--- src/rtl/pcie_read_if.sv ---
// Thread-side request/response handshake and RAM read port for pcie_read_mod.
// master = the read module, slave = the thread pipeline plus RAM read port.
interface pcie_read_if #(
  parameter int unsigned ID_W = 7
);
  logic            req_valid;
  logic [ID_W-1:0] req_core_id;
  logic            req_ready;
  logic            RAM_busy;
  logic            RAM_rd_en;
  logic [10:0]     RAM_addr;
  logic [31:0]     RAM_rdata;
  logic            rsp_valid;
  logic            rsp_ready;
  logic [127:0]    rsp_data;
  logic [ID_W-1:0] rsp_core_id;
  logic            rsp_fresh;

  modport master (
    input  req_valid, req_core_id, RAM_busy, RAM_rdata, rsp_ready,
    output req_ready, RAM_rd_en, RAM_addr, rsp_valid, rsp_data, rsp_core_id, rsp_fresh
  );

  modport slave (
    output req_valid, req_core_id, RAM_busy, RAM_rdata, rsp_ready,
    input  req_ready, RAM_rd_en, RAM_addr, rsp_valid, rsp_data, rsp_core_id, rsp_fresh
  );
endinterface

--- src/rtl/pcie_read_mod.sv ---
// Pulls a 128-bit host response for one thread out of the shared PCIe RAM and
// flags it fresh/stale via a per-thread lead bit. Optional macro: READ_RETRY_EN.
//
// state | meaning
// IDLE  | ready for a thread request
// ISSUE | issuing the four word reads (stalls on RAM_busy)
// DRAIN | waiting for the remaining read data to return
// RESP  | response presented, waiting for rsp_ready
// WAIT  | (READ_RETRY_EN) stale result, pausing POLL_GAP cycles before re-reading
module pcie_read_mod #(
  parameter int unsigned NTHREAD   = 128,
  parameter int unsigned ID_W      = 7,
  parameter logic [10:0] RESP_BASE = 11'h200,
  parameter int unsigned RD_LAT    = 1,
  parameter int unsigned POLL_GAP  = 16
) (
  input logic         i_clk,
  input logic         i_rst_n,
  pcie_read_if.master bus
);

  if (RD_LAT < 1 || RD_LAT > 3) begin : g_bad_rd_lat
    $error("pcie_read_mod: RD_LAT must be 1..3");
  end
  if ((2 ** ID_W) < NTHREAD) begin : g_bad_id_w
    $error("pcie_read_mod: ID_W too narrow for NTHREAD");
  end
  if (POLL_GAP < 1) begin : g_bad_poll_gap
    $error("pcie_read_mod: POLL_GAP must be at least 1");
  end

`ifdef READ_RETRY_EN
  typedef enum logic [2:0] {S_IDLE, S_ISSUE, S_DRAIN, S_RESP, S_WAIT} state_t;
  localparam int unsigned WAIT_W = (POLL_GAP > 1) ? $clog2(POLL_GAP) : 1;
  logic [WAIT_W-1:0] r_wait_cnt;
`else
  typedef enum logic [1:0] {S_IDLE, S_ISSUE, S_DRAIN, S_RESP} state_t;
`endif

  state_t             r_state;
  logic               r_req_ready;
  logic               r_rd_en;
  logic [10:0]        r_addr;
  logic [ID_W-1:0]    r_id;
  logic [1:0]         r_issue_cnt;
  logic [1:0]         r_rcv_cnt;
  logic [RD_LAT-1:0]  r_pend;
  logic               r_rsp_valid;
  logic [127:0]       r_rsp_data;
  logic [ID_W-1:0]    r_rsp_core_id;
  logic               r_rsp_fresh;
  logic [NTHREAD-1:0] r_exp_lead;

  logic [10:0] w_addr;
  logic        w_land;
  logic        w_match;
  logic        w_rcv_state;

  assign w_addr      = RESP_BASE + (11'(r_id) << 2) + 11'(r_issue_cnt);
  assign w_land      = r_pend[RD_LAT-1];
  // Bit 31 of the fourth word is rsp_data[127], the host's lead bit.
  assign w_match     = (bus.RAM_rdata[31] == r_exp_lead[r_id]);
  assign w_rcv_state = (r_state == S_ISSUE) || (r_state == S_DRAIN);

  always_ff @(posedge i_clk) begin
    if (!i_rst_n) begin
      r_state       <= S_IDLE;
      r_req_ready   <= 1'b0;
      r_rd_en       <= 1'b0;
      r_addr        <= '0;
      r_id          <= '0;
      r_issue_cnt   <= '0;
      r_rcv_cnt     <= '0;
      r_pend        <= '0;
      r_rsp_valid   <= 1'b0;
      r_rsp_data    <= '0;
      r_rsp_core_id <= '0;
      r_rsp_fresh   <= 1'b0;
      r_exp_lead    <= '1;
`ifdef READ_RETRY_EN
      r_wait_cnt    <= '0;
`endif
    end else begin
      r_pend  <= RD_LAT'({r_pend, r_rd_en});
      r_rd_en <= 1'b0;

      if (w_land && w_rcv_state) begin
        r_rsp_data[{r_rcv_cnt, 5'd0} +: 32] <= bus.RAM_rdata;
        r_rcv_cnt <= r_rcv_cnt + 2'd1;
      end

      case (r_state)
        S_IDLE: begin
          r_req_ready <= 1'b1;
          if (bus.req_valid && r_req_ready) begin
            r_id        <= bus.req_core_id;
            r_issue_cnt <= '0;
            r_rcv_cnt   <= '0;
            r_req_ready <= 1'b0;
            r_state     <= S_ISSUE;
          end
        end

        S_ISSUE: begin
          if (!bus.RAM_busy) begin
            r_rd_en     <= 1'b1;
            r_addr      <= w_addr;
            r_issue_cnt <= r_issue_cnt + 2'd1;
            if (r_issue_cnt == 2'd3) r_state <= S_DRAIN;
          end
        end

        S_DRAIN: begin
          if (w_land && (r_rcv_cnt == 2'd3)) begin
`ifdef READ_RETRY_EN
            if (w_match) begin
              r_rsp_valid   <= 1'b1;
              r_rsp_fresh   <= 1'b1;
              r_rsp_core_id <= r_id;
              r_state       <= S_RESP;
            end else begin
              r_wait_cnt <= WAIT_W'(POLL_GAP - 1);
              r_state    <= S_WAIT;
            end
`else
            r_rsp_valid   <= 1'b1;
            r_rsp_fresh   <= w_match;
            r_rsp_core_id <= r_id;
            r_state       <= S_RESP;
`endif
          end
        end

        S_RESP: begin
          if (bus.rsp_ready) begin
            r_rsp_valid <= 1'b0;
            if (r_rsp_fresh) r_exp_lead[r_id] <= ~r_exp_lead[r_id];
            r_req_ready <= 1'b1;
            r_state     <= S_IDLE;
          end
        end

`ifdef READ_RETRY_EN
        S_WAIT: begin
          if (r_wait_cnt == '0) begin
            r_issue_cnt <= '0;
            r_rcv_cnt   <= '0;
            r_state     <= S_ISSUE;
          end else begin
            r_wait_cnt <= r_wait_cnt - 1'b1;
          end
        end
`endif

        default: r_state <= S_IDLE;
      endcase
    end
  end

  assign bus.req_ready   = r_req_ready;
  assign bus.RAM_rd_en   = r_rd_en;
  assign bus.RAM_addr    = r_addr;
  assign bus.rsp_valid   = r_rsp_valid;
  assign bus.rsp_data    = r_rsp_data;
  assign bus.rsp_core_id = r_rsp_core_id;
  assign bus.rsp_fresh   = r_rsp_fresh;

endmodule
--- src/flat_wrapper.sv ---
// flat-port wrapper written by rule: the top's interface ports become plain ports
module pcie_read_mod_flat 
#(
  parameter int unsigned NTHREAD   = 128,
  parameter int unsigned ID_W      = 7,
  parameter logic [10:0] RESP_BASE = 11'h200,
  parameter int unsigned RD_LAT    = 1,
  parameter int unsigned POLL_GAP  = 16
)
  (i_clk, i_rst_n, bus_req_valid, bus_req_core_id, bus_RAM_busy, bus_RAM_rdata, bus_rsp_ready, bus_req_ready, bus_RAM_rd_en, bus_RAM_addr, bus_rsp_valid, bus_rsp_data, bus_rsp_core_id, bus_rsp_fresh);
  pcie_read_if #(.ID_W(ID_W)) bus_i ();
  input logic i_clk;
  input logic i_rst_n;
  input wire logic [$bits(bus_i.req_valid)-1:0] bus_req_valid;
  input wire logic [$bits(bus_i.req_core_id)-1:0] bus_req_core_id;
  input wire logic [$bits(bus_i.RAM_busy)-1:0] bus_RAM_busy;
  input wire logic [$bits(bus_i.RAM_rdata)-1:0] bus_RAM_rdata;
  input wire logic [$bits(bus_i.rsp_ready)-1:0] bus_rsp_ready;
  output wire logic [$bits(bus_i.req_ready)-1:0] bus_req_ready;
  output wire logic [$bits(bus_i.RAM_rd_en)-1:0] bus_RAM_rd_en;
  output wire logic [$bits(bus_i.RAM_addr)-1:0] bus_RAM_addr;
  output wire logic [$bits(bus_i.rsp_valid)-1:0] bus_rsp_valid;
  output wire logic [$bits(bus_i.rsp_data)-1:0] bus_rsp_data;
  output wire logic [$bits(bus_i.rsp_core_id)-1:0] bus_rsp_core_id;
  output wire logic [$bits(bus_i.rsp_fresh)-1:0] bus_rsp_fresh;
  assign bus_i.req_valid = bus_req_valid;
  assign bus_i.req_core_id = bus_req_core_id;
  assign bus_i.RAM_busy = bus_RAM_busy;
  assign bus_i.RAM_rdata = bus_RAM_rdata;
  assign bus_i.rsp_ready = bus_rsp_ready;
  assign bus_req_ready = bus_i.req_ready;
  assign bus_RAM_rd_en = bus_i.RAM_rd_en;
  assign bus_RAM_addr = bus_i.RAM_addr;
  assign bus_rsp_valid = bus_i.rsp_valid;
  assign bus_rsp_data = bus_i.rsp_data;
  assign bus_rsp_core_id = bus_i.rsp_core_id;
  assign bus_rsp_fresh = bus_i.rsp_fresh;
  pcie_read_mod #(.NTHREAD(NTHREAD), .ID_W(ID_W), .RESP_BASE(RESP_BASE), .RD_LAT(RD_LAT), .POLL_GAP(POLL_GAP)) u_core (.i_clk(i_clk), .i_rst_n(i_rst_n), .bus(bus_i));
endmodule
--- config.mk ---
export PLATFORM = asap7
export DESIGN_NAME = pcie_read_mod_flat
export DESIGN_NICKNAME = d
export VERILOG_FILES = /design/src/rtl/pcie_read_if.sv /design/src/rtl/pcie_read_mod.sv /design/src/flat_wrapper.sv
export SDC_FILE = /design/constraint.sdc
export NUM_CORES = 1
export LEC_CHECK = 0
export BUFFER_PORTS_ARGS = -buffer_cell BUFx2_ASAP7_75t_R
export CORE_MARGIN = 1
export CORE_UTILIZATION = 59
export CORNER = TC
export DETAILED_ROUTE_END_ITERATION = 10
export PLACE_DENSITY = 0.88
export SYNTH_ARGS = -nofsm -noshare
export SYNTH_HDL_FRONTEND = slang
export SYNTH_SLANG_ARGS = --single-unit
--- constraint.sdc ---
# times in ps, capacitances in fF
create_clock -name i_clk -period 440 [get_ports i_clk]
set_input_delay 44 -clock i_clk [delete_from_list [all_inputs] [get_ports i_clk]]
set_output_delay 44 -clock i_clk [all_outputs]
set_load 0.5 [all_outputs]
After elaboration in Yosys (flattened, before gate mapping)

Index checks and enable logic that the tools add are counted.

Mux-type cells: 25
Eq/ne operators: 11
Magnitude comparators: 2
Shift-type cells: 2
Bitwise logic cells: 2
Reduce and logical (&&, ||, !) cells: 18
Add/subtract/negate cells: 5

Operators by type and width:

| kind                       | count |
|---|---|
| $bwmux W128                | 2 |
| $shift A32 B9 Y128 const A | 1 |
| $shiftx A32 B9 Y128        | 1 |
| $mux W2                    | 10 |
| $add A10 B9 Y11 const A    | 1 |
| $add A11 B2 Y11            | 1 |
| $reduce_and A2 Y1          | 5 |
| $neg A7 Y9                 | 1 |
| $reduce_and A3 Y1          | 3 |
| $eq A2 B2 Y1 const B       | 4 |
| $lt A7 B8 Y1 const B       | 1 |
| $ne A2 B2 Y1 const B       | 4 |
| $pmux W2 S4                | 1 |
| $bmux W1 S7                | 1 |
| $demux W1 S7               | 1 |
| $ge A7 B1 Y1 const B       | 1 |
| $mux W1                    | 7 |
| $reduce_bool A2 Y1         | 3 |
| $reduce_and A5 Y1          | 1 |
| $add A2 B1 Y2 const B      | 2 |
| $logic_and A1 B1 Y1        | 4 |
| $pmux W1 S2                | 2 |
| $pmux W2 S2                | 1 |
| $eq A2 B1 Y1 const B       | 1 |
| 5 further kinds            | 6 |

Register bits after elaboration: 292
Output and inout bits: 150
Word-level logic and storage cells: 78
Bits of input ports: 44

Depth between registers and ports, before layout

Gate-level depths: netlist of run 1.

Word-level depth: 6
Mapped depth: 13
Depth with buffers taken out: 8

Least setup slack after synthesis of run 1

No wires, ideal clock.

Kind: register to register
Start: register u_core.r_id[1]
End: register u_core.r_exp_lead[120]
Library setup time: 21.1 ps
Period minus slack after synthesis: 385.9 ps
Arrival time: 364.8 ps
Cell stages (with the launch flop): 12
Required time: 418.9 ps
Buffers on the path: 3
Path slack: 54.1 ps
Cells stage by stage: DFFHQNx1 -> BUFx4f -> NOR2x2 -> OA211x2 -> AO21x1 -> OA221x2 -> OR5x1 -> OA211x2 -> BUFx6f -> BUFx6f -> AND3x1 -> OAI21x1

Word-level cells in the longest chain between the ends: 5
Elaborated cells between the ends (all ways): 9
Those cells by class: order compare (2); mux (5); bitwise (1); reduce/logical (1)

RTL lines:

| item                                                               | RTL line             | text |
|---|---|---|
| start, declared                                                    | pcie_read_mod.sv:44  | `logic [ID_W-1:0] r_id;` |
| start signal, assigned                                             | pcie_read_mod.sv:96  | `r_id <= bus.req_core_id;` |
| $lt A7 B8 Y1 (not written as such) or $ge A7 B1 Y1 (tied branches) | pcie_read_mod.sv:137 | `if (r_rsp_fresh) r_exp_lead[r_id] <= ~r_exp_lead[r_id];` |
| $logic_and A1 B1 Y1 (not written as such)                          | pcie_read_mod.sv:137 |  |
| $mux W1 (not written as such)                                      | pcie_read_mod.sv:137 |  |
| $demux W1 S7                                                       | pcie_read_mod.sv:137 |  |
| $bwmux W128 (*)                                                    | pcie_read_mod.sv:137 |  |
| end signal, assigned by index                                      | pcie_read_mod.sv:137 |  |
| end, declared                                                      | pcie_read_mod.sv:52  | `logic [NTHREAD-1:0] r_exp_lead;` |

Mark *: on every way between the ends. The rest lies on a longest branch, timed or not. The select of a mux whose other input is x is not followed.
A chain may end at the register's enable or synchronous reset.

Final worst setup path of run 1

Start: register u_core.r_id[0]
End: register u_core.r_exp_lead[77]

Same word-level chain as after synthesis.

==> results.sh, run 1 <==
export IMPL_clkTransAtPathRegs_ps=15
export IMPL_grt_max_degree=205
export IMPL_crit_fanout=53
export IMPL_arrival_ps=509
export IMPL_start_util=0.5958
export IMPL_reg2reg_slack_ps=4
export IMPL_cts_setup_buffers=0
export IMPL_dieArea_sq_um=443.0
export IMPL_fin_ws_ps=4.474
export IMPL_syn_avg_cell_area_sq_um=0.1229
export IMPL_gp_congestion=0.5793
export IMPL_powerDensity_mw_per_mm2=6819
export IMPL_hp_start="bus_RAM_rdata[10]"
export IMPL_p_int_mw=1.199
export IMPL_core_sq_um=359.3
export IMPL_synth_top_area_frac=0.3964
export IMPL_hold_depth=3
export IMPL_combPwrFrac=0.142
export IMPL_skew_ps=7.229
export IMPL_wl_per_cell_um=2.210
export IMPL_yosysWarnings=1
export IMPL_yosysSeqAreaShare=0.3964
export IMPL_final_cell_mix="289 x DFFHQNx1, 279 x BUFx2, 217 x INVx1, 207 x NOR2x1, 186 x NAND2x1"
export IMPL_worst_pin_slew_ps=287.0
export IMPL_grt_pass1_wl_mm=7.236
export IMPL_whs_endpoint="u_core.bus.rsp_data[42]"
export IMPL_period_needed_ps=435.5
export IMPL_grt_use_total=0.1240
export IMPL_fin_cells=2101
export IMPL_cts_tree="built"
export IMPL_final_layout_size_suffix_gt1_frac=0.3508
export IMPL_power_static_leakage_nw=239.7
export IMPL_max_cap_viol_count=0
export IMPL_crit_slowest_cell="DFFHQNx3"
export IMPL_ys_top_cells_by_area="DFFHQNx1 40%, OA211x2 9.3%, NOR2x1 8.5%"
export IMPL_endpoint_kind="flip-flop"
export IMPL_peakVddDrop_mv=2.457
export IMPL_dp_slack_ps=20.72
export IMPL_nNetsFinal=1984
export IMPL_cpMostUsedCell="OA211x2"
export IMPL_vias=16132
export IMPL_numClockSinks=291
export IMPL_cts_buffers=35
export IMPL_die_w_um=21.05
export IMPL_worst_setup_path_start_kind="flip-flop"
export IMPL_wl_mm=4.643
export IMPL_clockPowerShare=0.367
export IMPL_r2r_end="u_core.r_exp_lead[77]"
export IMPL_swShare=0.2629
export IMPL_placedCellCount=1967
export IMPL_fin_util=0.6644
export IMPL_final_antenna_net_count=0
export IMPL_slowest_delay_ps=75
export IMPL_clock_root_buffer="BUFx4"
export IMPL_synth_cell_types=38
export IMPL_drc_errors=0
export IMPL_io_buffers=192
export IMPL_hold_violations=0
export IMPL_num_rows=70
export IMPL_setup_viol=0
export IMPL_grt_ovfl_total=0
export IMPL_hold_path_class="in -> reg"
export IMPL_clock_latency_ps=95
export IMPL_p_sw_mw=0.4279
export IMPL_place_hpwl_mm=2.989
export IMPL_postSynthCellCount=1742
export IMPL_slew_headroom=0.1032
export IMPL_crit_type="reg -> reg"
export IMPL_status="completed"
export IMPL_fin_crit_sh=0.9898
export IMPL_synth_fp_nets=1786
export IMPL_required_ps=514
export IMPL_die_h_um=21.05
export IMPL_avgViaCountPerCell=7.678
export IMPL_syn_to_final_growth_pct=11.52
export IMPL_h_tree_depth=2
export IMPL_r2r_cells=10
export IMPL_fmax_mhz=2296
export IMPL_io_pins=194
export IMPL_yosys_register_bits=291
export IMPL_power_mw=1.628
export IMPL_dr_pass1_iters=4
export IMPL_setup_tns_ps=0
export IMPL_cp_top_family="compound AO/OA/AOI/OAI gates"
export IMPL_rsz0062_at_grt="false"
export IMPL_n_antenna_cell=0
export IMPL_final_common_cell="DFFHQNx1"
export IMPL_r2r_start="u_core.r_id[0]"
export IMPL_worstPathCellList="BUFx24 > NAND2x1 > OA211x2 > AO21x1 > OA221x2 > OR4x1 > OA211x2 > BUFx6f > AND3x1 > OAI21x1"
export IMPL_drt_iter0_drc=581
export IMPL_maxSlewViolCount=0
export IMPL_p_seq_frac=0.491
export IMPL_cts_max_path_buffers=3
export IMPL_yosysTopAreaCell="DFFHQNx1"
export IMPL_path_buf_inv=2
export IMPL_first_global_vias=14575
export IMPL_syn_area_sq_um=214.0
-- cells in the mapped netlist (all sizes together) --
cell type  count
NOR2         208
OA222          3
NAND2        186
BUF          161
OA211        171
AO22           1
AND2          18
NOR3           1
TIELO          1
AOI22          1
OR4           10
AO32           6
OA21          95
AO221          7
OA221          2
AOI211         2
AND3         131
AOI21          1
OAI21        131
OA22           1
AND5           1
AO21          47
OR5            3
DFFHQN       291
AO33           1
OAI22          5
INV          218
XNOR2          2
AND4           1
OR2           11
OR3           25
-- cells by family after synthesis --
group                  count (synthesis)  share of synthesized area
buffers and inverters                379                     0.1065
AO/OA/AOI/OAI                        474                     0.2500
AND/OR/NAND/NOR                      595                     0.2454
other                                  1                  0.0002043
XOR/XNOR                               2                   0.001499
flip-flops                           291                     0.3964
-- what timing repair did --
item                                    CTS  global route
hold endpoints to repair                136            63
gates resized for setup                   0             1
hold buffers                             55            21
endpoints found under the setup margin    0             1
-- registers in the layout, indices dropped and copies added, names as in the netlist --
signal / count
u_core.r_id: 7
u_core.bus.RAM_rd_en: 1
u_core.bus.rsp_data: 128
u_core.r_exp_lead: 128
u_core.bus.req_ready: 1
u_core.bus.rsp_valid: 1
u_core.bus.rsp_fresh: 1
u_core.bus.RAM_addr: 10
u_core.r_rcv_cnt: 2
u_core.r_state: 2
u_core.r_pend: 1
u_core.r_issue_cnt: 2
u_core.bus.rsp_core_id: 7
-- how the worst max path moves through the flow --
| stage | to | slack [ps] | startpoint | depth (start not counted) |
|---|---|---|---|---|
| 4_1_cts | u_core.r_exp_lead[88] | 18 | u_core.r_id[0] | 10 |
| 2_1_floorplan | u_core.r_exp_lead[120] | 54 | u_core.r_id[1] | 11 |
| 5_1_grt | u_core.r_exp_lead[124] | 1 | u_core.r_id[0] | 10 |
| 3_3_place_gp | u_core.r_exp_lead[61] | 23 | u_core.r_id[0] | 10 |
| 3_5_place_dp | u_core.r_exp_lead[78] | 21 | u_core.r_id[2] | 10 |
| 6_report | u_core.r_exp_lead[77] | 4 | u_core.r_id[0] | 10 |
-- power groups by stage --
stage | clock network (mW) | registers (mW) | logic [mW]
floorplan | 0 | 0.821 | 0.190
global placement | 0 | 0.824 | 0.215
detailed placement | 0 | 0.824 | 0.216
CTS | 0.599 | 0.799 | 0.225
global route | 0.622 | 0.798 | 0.239
finish | 0.598 | 0.799 | 0.231
-- metal layers --
layer	vias up	track usage	wire length, um
M2	8567	0.2889	1584
M3	1233	0.2516	2254
M4	184	0.02745	620
M6	0	0	0
M7	-	0	0
M1	6148	-	-
M5	0	0.03546	184
-- tightest hold or removal path, delay by kind of cell --
family	cells	cell delay, ps
buffers and inverters	2	35
AO/OA/AOI/OAI	1	31
-- area by class of cell --
| type | count | area [sq um] |
|---|---|---|
| tie cells | 1 | 0.04374 |
| flip-flops and latches | 291 | 84.90 |
| clock buffers | 57 | 7.888 |
| multi-input cells | 1071 | 106.3 |
| clock inverters | 1 | 0.07290 |
| inverters | 218 | 9.550 |
| repair buffers | 322 | 25.82 |
| well taps | 140 | 4.082 |
| fillers | 1614 | 120.5 |
-- through the flow --
stage                     cell area [sq um]  hold slack, ps
final                                 238.7           3.919
after global routing                  238.7         0.05545
after CTS                             237.2         0.02415
after detailed placement              225.2           66.74
after global placement                225.2           64.12
after floorplan                       214.0           63.30
Note: power is estimated with default switching activity, not from simulation.
==> run 2, diff against run 1 <==
- REMOVE_ABC_BUFFERS: unset -> 1
==> run 2 against run 1 <==
Effect of this change: the flow now finishes with violations (negative setup slack); utilization increased by 1.7 points; clock-buffer cell count unchanged; combinational power up 14%; die area unchanged; clock skew decreased by 0.54 ps; setup slack got worse by 9.7 ps; maximum frequency is 2.2% lower; critical path depth grew 2; first-iteration DRC count shrank 34%; sequential share of layout area shrank 0.87 points; critical path type unchanged; critical endpoint is now u_core.r_exp_lead[66]; largest power group unchanged.
==> results.sh, run 2 (same netlist as run 1, synthesis figures left out) <==
export IMPL_nNetsFinal=2014
export IMPL_final_antenna_net_count=0
export IMPL_rsz0062_at_grt="true"
export IMPL_crit_slowest_cell="DFFHQNx2"
export IMPL_grt_ovfl_total=0
export IMPL_clkTransAtPathRegs_ps=16
export IMPL_fin_util=0.6811
export IMPL_io_pins=194
export IMPL_die_w_um=21.05
export IMPL_setup_tns_ps=-65.42
export IMPL_drt_iter0_drc=384
export IMPL_final_common_cell="DFFHQNx1"
export IMPL_start_util=0.5958
export IMPL_n_antenna_cell=0
export IMPL_peakVddDrop_mv=2.717
export IMPL_worst_setup_path_start_kind="flip-flop"
export IMPL_slew_headroom=0.3957
export IMPL_io_buffers=192
export IMPL_dieArea_sq_um=443.0
export IMPL_vias=16567
export IMPL_r2r_start="u_core.r_id[0]"
export IMPL_fin_ws_ps=-5.208
export IMPL_cp_top_family="compound AO/OA/AOI/OAI gates"
export IMPL_h_tree_depth=2
export IMPL_wl_per_cell_um=2.346
export IMPL_grt_use_total=0.1224
export IMPL_hp_start="bus_RAM_rdata[22]"
export IMPL_dr_pass1_iters=4
export IMPL_powerDensity_mw_per_mm2=6888
export IMPL_r2r_end="u_core.r_exp_lead[66]"
export IMPL_die_h_um=21.05
export IMPL_reg2reg_slack_ps=-5
export IMPL_power_static_leakage_nw=253.7
export IMPL_r2r_cells=12
export IMPL_fillers=1531
export IMPL_design_area_sq_um=244.7
export IMPL_cts_buffers=35
export IMPL_wl_mm=4.997
export IMPL_max_cap_viol_count=0
export IMPL_grt_max_degree=90
export IMPL_cts_max_path_buffers=3
export IMPL_cts_tree="built"
export IMPL_worst_pin_slew_ps=193.4
export IMPL_cp_depth=12
export IMPL_crit_fanout=14
export IMPL_worstPathCellList="BUFx6f > BUFx16f > NAND2x2 > OA211x2 > AO21x1 > OA221x2 > OR4x1 > OA211x2 > BUFx6f > BUFx12f > AND3x1 > OAI21x1"
export IMPL_maxSlewViolCount=0
export IMPL_first_global_vias=14373
export IMPL_dp_slack_ps=9.305
export IMPL_final_cell_mix="288 x DFFHQNx1, 283 x BUFx2, 216 x INVx1, 203 x NOR2x1, 183 x NAND2x1"
export IMPL_final_layout_size_suffix_gt1_frac=0.3648
export IMPL_numClockSinks=291
export IMPL_violations="negative setup slack"
export IMPL_grt_pass1_wl_mm=7.187
export IMPL_whs_endpoint="u_core.bus.rsp_data[22]"
export IMPL_num_rows=70
export IMPL_hold_violations=0
export IMPL_syn_to_final_growth_pct=14.31
export IMPL_place_area_sq_um=225.4
export IMPL_fmax_mhz=2246
export IMPL_arrival_ps=520
export IMPL_endpoint_kind="flip-flop"
export IMPL_crit_type="reg -> reg"
export IMPL_setup_viol=31
export IMPL_path_buf_inv=4
export IMPL_skew_ps=6.686
export IMPL_hold_depth=3
export IMPL_slowest_delay_ps=82
export IMPL_status="finished with violations"
export IMPL_avgViaCountPerCell=7.778
export IMPL_required_ps=515
export IMPL_clock_latency_ps=96
export IMPL_period_needed_ps=445.2
export IMPL_core_sq_um=359.3
export IMPL_gp_congestion=0.5792
export IMPL_clock_root_buffer="BUFx4"
export IMPL_place_hpwl_mm=2.996
export IMPL_hold_path_class="in -> reg"
export IMPL_drc_errors=0
export IMPL_fin_crit_sh=1.012
## run 2: tightest hold or removal path, stage by stage
cell and delay (ps):
BUFx2 15, BUFx2 21, OA211x2 32
## run 2: how the worst max path moves through the flow
stage	slack [ps]	to	start
after CTS	6	u_core.bus.rsp_fresh	u_core.r_id[2]
after global routing	-7	u_core.r_exp_lead[30]	u_core.r_id[0]
after detailed placement	9	u_core.r_exp_lead[9]	u_core.r_id[2]
after global placement	14	u_core.r_exp_lead[69]	u_core.r_id[2]
after floorplan	-698	u_core.r_exp_lead[120]	u_core.r_id[0]
final	-5	u_core.r_exp_lead[66]	u_core.r_id[0]
## run 2: repair_timing
| action | in CTS | in global routing |
|---|---|---|
| gates resized for setup | 0 | 39 |
| hold buffers | 53 | 25 |
| hold endpoints to repair | 154 | 84 |
| setup endpoints to repair | 0 | 128 |
| setup buffers | 0 | 14 |
## run 2: layout make-up
class                      count  area, sq um  share of cell area
multi-input combinational   1072        106.9              0.4368
clock buffer                  57        8.281             0.03385
sequential                   291        84.90              0.3470
tie                            1      0.04374           0.0001788
tap                          140        4.082             0.01668
inverter                     218        9.564             0.03909
timing repair buffer         351        30.94              0.1264
## run 2: where the power goes
group | total (mW) | switching, mW | internal, mW | leakage [nW]
logic | 0.264 | 0.157 | 0.107 | 180
registers | 0.800 | 0.00669 | 0.793 | 62.9
clock network | 0.621 | 0.275 | 0.347 | 10.8
total | 1.69 | 0.438 | 1.25 | 254
## run 2: per-stage QoR
stage	cells	hold slack, ps	total power [mW]
floorplan	1581	38.28	0.9600
global placement	1969	65.69	1.040
detailed placement	1969	64.26	1.041
CTS	2079	0.1074	1.644
global route	2130	0.2208	1.716
finish	2130	4.199	1.685
## run 2: routing by layer
layer | wire (um) | part of all wire | track usage
M2 | 1649 | 0.33 | 0.2876
M7 | 0 | 0 | 0
M4 | 737 | 0.15 | 0.03476
M3 | 2486 | 0.50 | 0.2503
M6 | 0 | 0 | 0
M5 | 124 | 0.025 | 0.02274
==> run 3, diff against run 2 <==
- PLACE_DENSITY: 0.88 -> 0.84
==> run 3 against run 2 <==
Effect of this change: combinational power down 11%; setup slack better by 5.4 ps; clock-buffer cell count up 5; power down 0.27%; global-route usage up 0.37 points; sequential cell count unchanged; critical path depth down 1; largest cell class unchanged; die area unchanged; the run now ends clean; sequential power about the same.
==> results.sh, run 3 (same netlist as run 1, synthesis figures left out) <==
export IMPL_status="completed"
export IMPL_place_hpwl_mm=3.069
export IMPL_fmax_mhz=2274
export IMPL_fin_cells=2133
export IMPL_dr_pass1_iters=4
export IMPL_vias=16402
export IMPL_cts_max_path_buffers=3
export IMPL_skew_ps=7.296
export IMPL_worst_pin_slew_ps=226.4
export IMPL_fin_crit_sh=0.9995
export IMPL_powerDensity_mw_per_mm2=6948
export IMPL_wl_mm=4.759
export IMPL_die_h_um=21.05
export IMPL_worst_setup_path_start_kind="flip-flop"
export IMPL_hold_violations=0
export IMPL_slew_headroom=0.2926
export IMPL_maxSlewViolCount=0
export IMPL_dieArea_sq_um=443.0
export IMPL_final_layout_size_suffix_gt1_frac=0.3618
export IMPL_drc_errors=0
export IMPL_nNetsFinal=2012
export IMPL_avgViaCountPerCell=7.690
export IMPL_peakVddDrop_mv=3.300
export IMPL_arrival_ps=515
export IMPL_clkTransAtPathRegs_ps=16
export IMPL_period_needed_ps=439.8
export IMPL_rsz0062_at_grt="true"
export IMPL_whs_endpoint="u_core.bus.rsp_data[26]"
export IMPL_final_antenna_net_count=0
export IMPL_num_rows=70
export IMPL_io_buffers=192
export IMPL_required_ps=515
export IMPL_clock_latency_ps=95
export IMPL_n_antenna_cell=0
export IMPL_grt_max_degree=93
export IMPL_r2r_start="u_core.r_id[2]"
export IMPL_grt_pass1_wl_mm=7.401
export IMPL_gp_congestion=0.5706
export IMPL_hold_path_class="in -> reg"
export IMPL_grt_use_total=0.1261
export IMPL_crit_type="reg -> reg"
export IMPL_die_w_um=21.05
export IMPL_hold_ws_ps=6.111
export IMPL_numClockSinks=291
export IMPL_fin_util=0.6734
export IMPL_h_tree_depth=2
export IMPL_wl_per_cell_um=2.231
export IMPL_fillers=1656
export IMPL_max_cap_viol_count=0
export IMPL_syn_to_final_growth_pct=13.02
export IMPL_reg2reg_slack_ps=0.2
export IMPL_first_global_vias=14677
export IMPL_power_static_leakage_nw=244.6
export IMPL_hp_start="bus_RAM_rdata[26]"
export IMPL_io_pins=194
export IMPL_placedCellCount=1975
export IMPL_start_util=0.5958
export IMPL_clock_root_buffer="BUFx4"
export IMPL_drt_iter0_drc=579
export IMPL_cts_buffers=35
export IMPL_r2r_end="u_core.r_exp_lead[46]"
export IMPL_cts_tree="built"
export IMPL_hold_depth=3
export IMPL_r2r_cells=11
export IMPL_crit_fanout=70
export IMPL_core_sq_um=359.3
export IMPL_grt_ovfl_total=0
export IMPL_final_cell_mix="296 x BUFx2, 290 x DFFHQNx1, 217 x INVx1, 207 x NOR2x1, 185 x NAND2x1"
export IMPL_place_area_sq_um=225.6
export IMPL_endpoint_kind="flip-flop"
export IMPL_final_common_cell="BUFx2"
export IMPL_setup_viol=0
export IMPL_design_area_sq_um=241.9
export IMPL_power_mw=1.681
==> run 3: cell count changes in the layout (fill, tap and decap cells not counted), sizes merged <==
cell	delta
BUF	+4
OA211	-1
==> run 3: what timing repair did <==
action,in CTS,in global routing
setup endpoints to repair,0,70
endpoints found under the hold margin,150,37
setup buffers,0,6
resized for setup,0,6
hold buffers,78,12
==> run 3: cell type report <==
cell class / count / area [sq um] / area share
repair buffers: 350 / 27.99 / 0.1157
inverters: 218 / 9.550 / 0.03948
well taps: 140 / 4.082 / 0.01688
multi-input cells: 1071 / 106.4 / 0.4399
flip-flops and latches: 291 / 84.88 / 0.3509
tie cells: 1 / 0.04374 / 0.0001808
clock buffers: 62 / 8.938 / 0.03695
==> run 3: per-stage QoR <==
step | setup slack (ps) | setup TNS (ps)
2_1_floorplan | -697.8 | -90191
3_3_place_gp | 16.12 | 0
3_5_place_dp | 13.75 | 0
4_1_cts | 6.343 | 0
5_1_grt | -1.489 | -5.723
6_report | 0.2193 | 0
==> run 3: where the power goes <==
part | internal (mW) | switching (mW) | total, mW | leakage (nW)
sequential | 0.793 | 0.00571 | 0.799 | 62.9
clock | 0.371 | 0.277 | 0.648 | 11.6
combinational | 0.0851 | 0.149 | 0.234 | 170
total | 1.25 | 0.431 | 1.68 | 245
==> run 3: how the worst max path moves through the flow <==
stage	slack (ps)	from	end
floorplan	-698	u_core.r_id[0]	u_core.r_exp_lead[120]
global placement	16	u_core.r_id[0]	u_core.r_exp_lead[24]
detailed placement	14	u_core.r_id[0]	u_core.r_exp_lead[97]
CTS	6	u_core.r_id[0]	u_core.r_exp_lead[93]
global route	-1	u_core.r_id[0]	u_core.r_exp_lead[93]
finish	0.2	u_core.r_id[2]	u_core.r_exp_lead[46]
==> run 3: critical path, cell delays in order, from the launching register on <==
cell and delay, ps:
DFFHQNx1 54, BUFx6f 27, BUFx12f 24, OR2x2 28
OA22x2 26, OA222x2 32, AND5x1 39, AOI211x1 13
OR3x1 38, BUFx10 34, AND3x1 43, OAI21x1 13
==> run 3: metal layers <==
layer  vias up  routed length, um  GRT usage  share of wire
M7           -                  0          0              0
M6           0                  0          0              0
M5           0                125    0.02339          0.026
M4         141                681    0.03226           0.14
M3        1296               2288     0.2554           0.48
M2        8757               1664     0.3021           0.35
M1        6208                  -          -              -
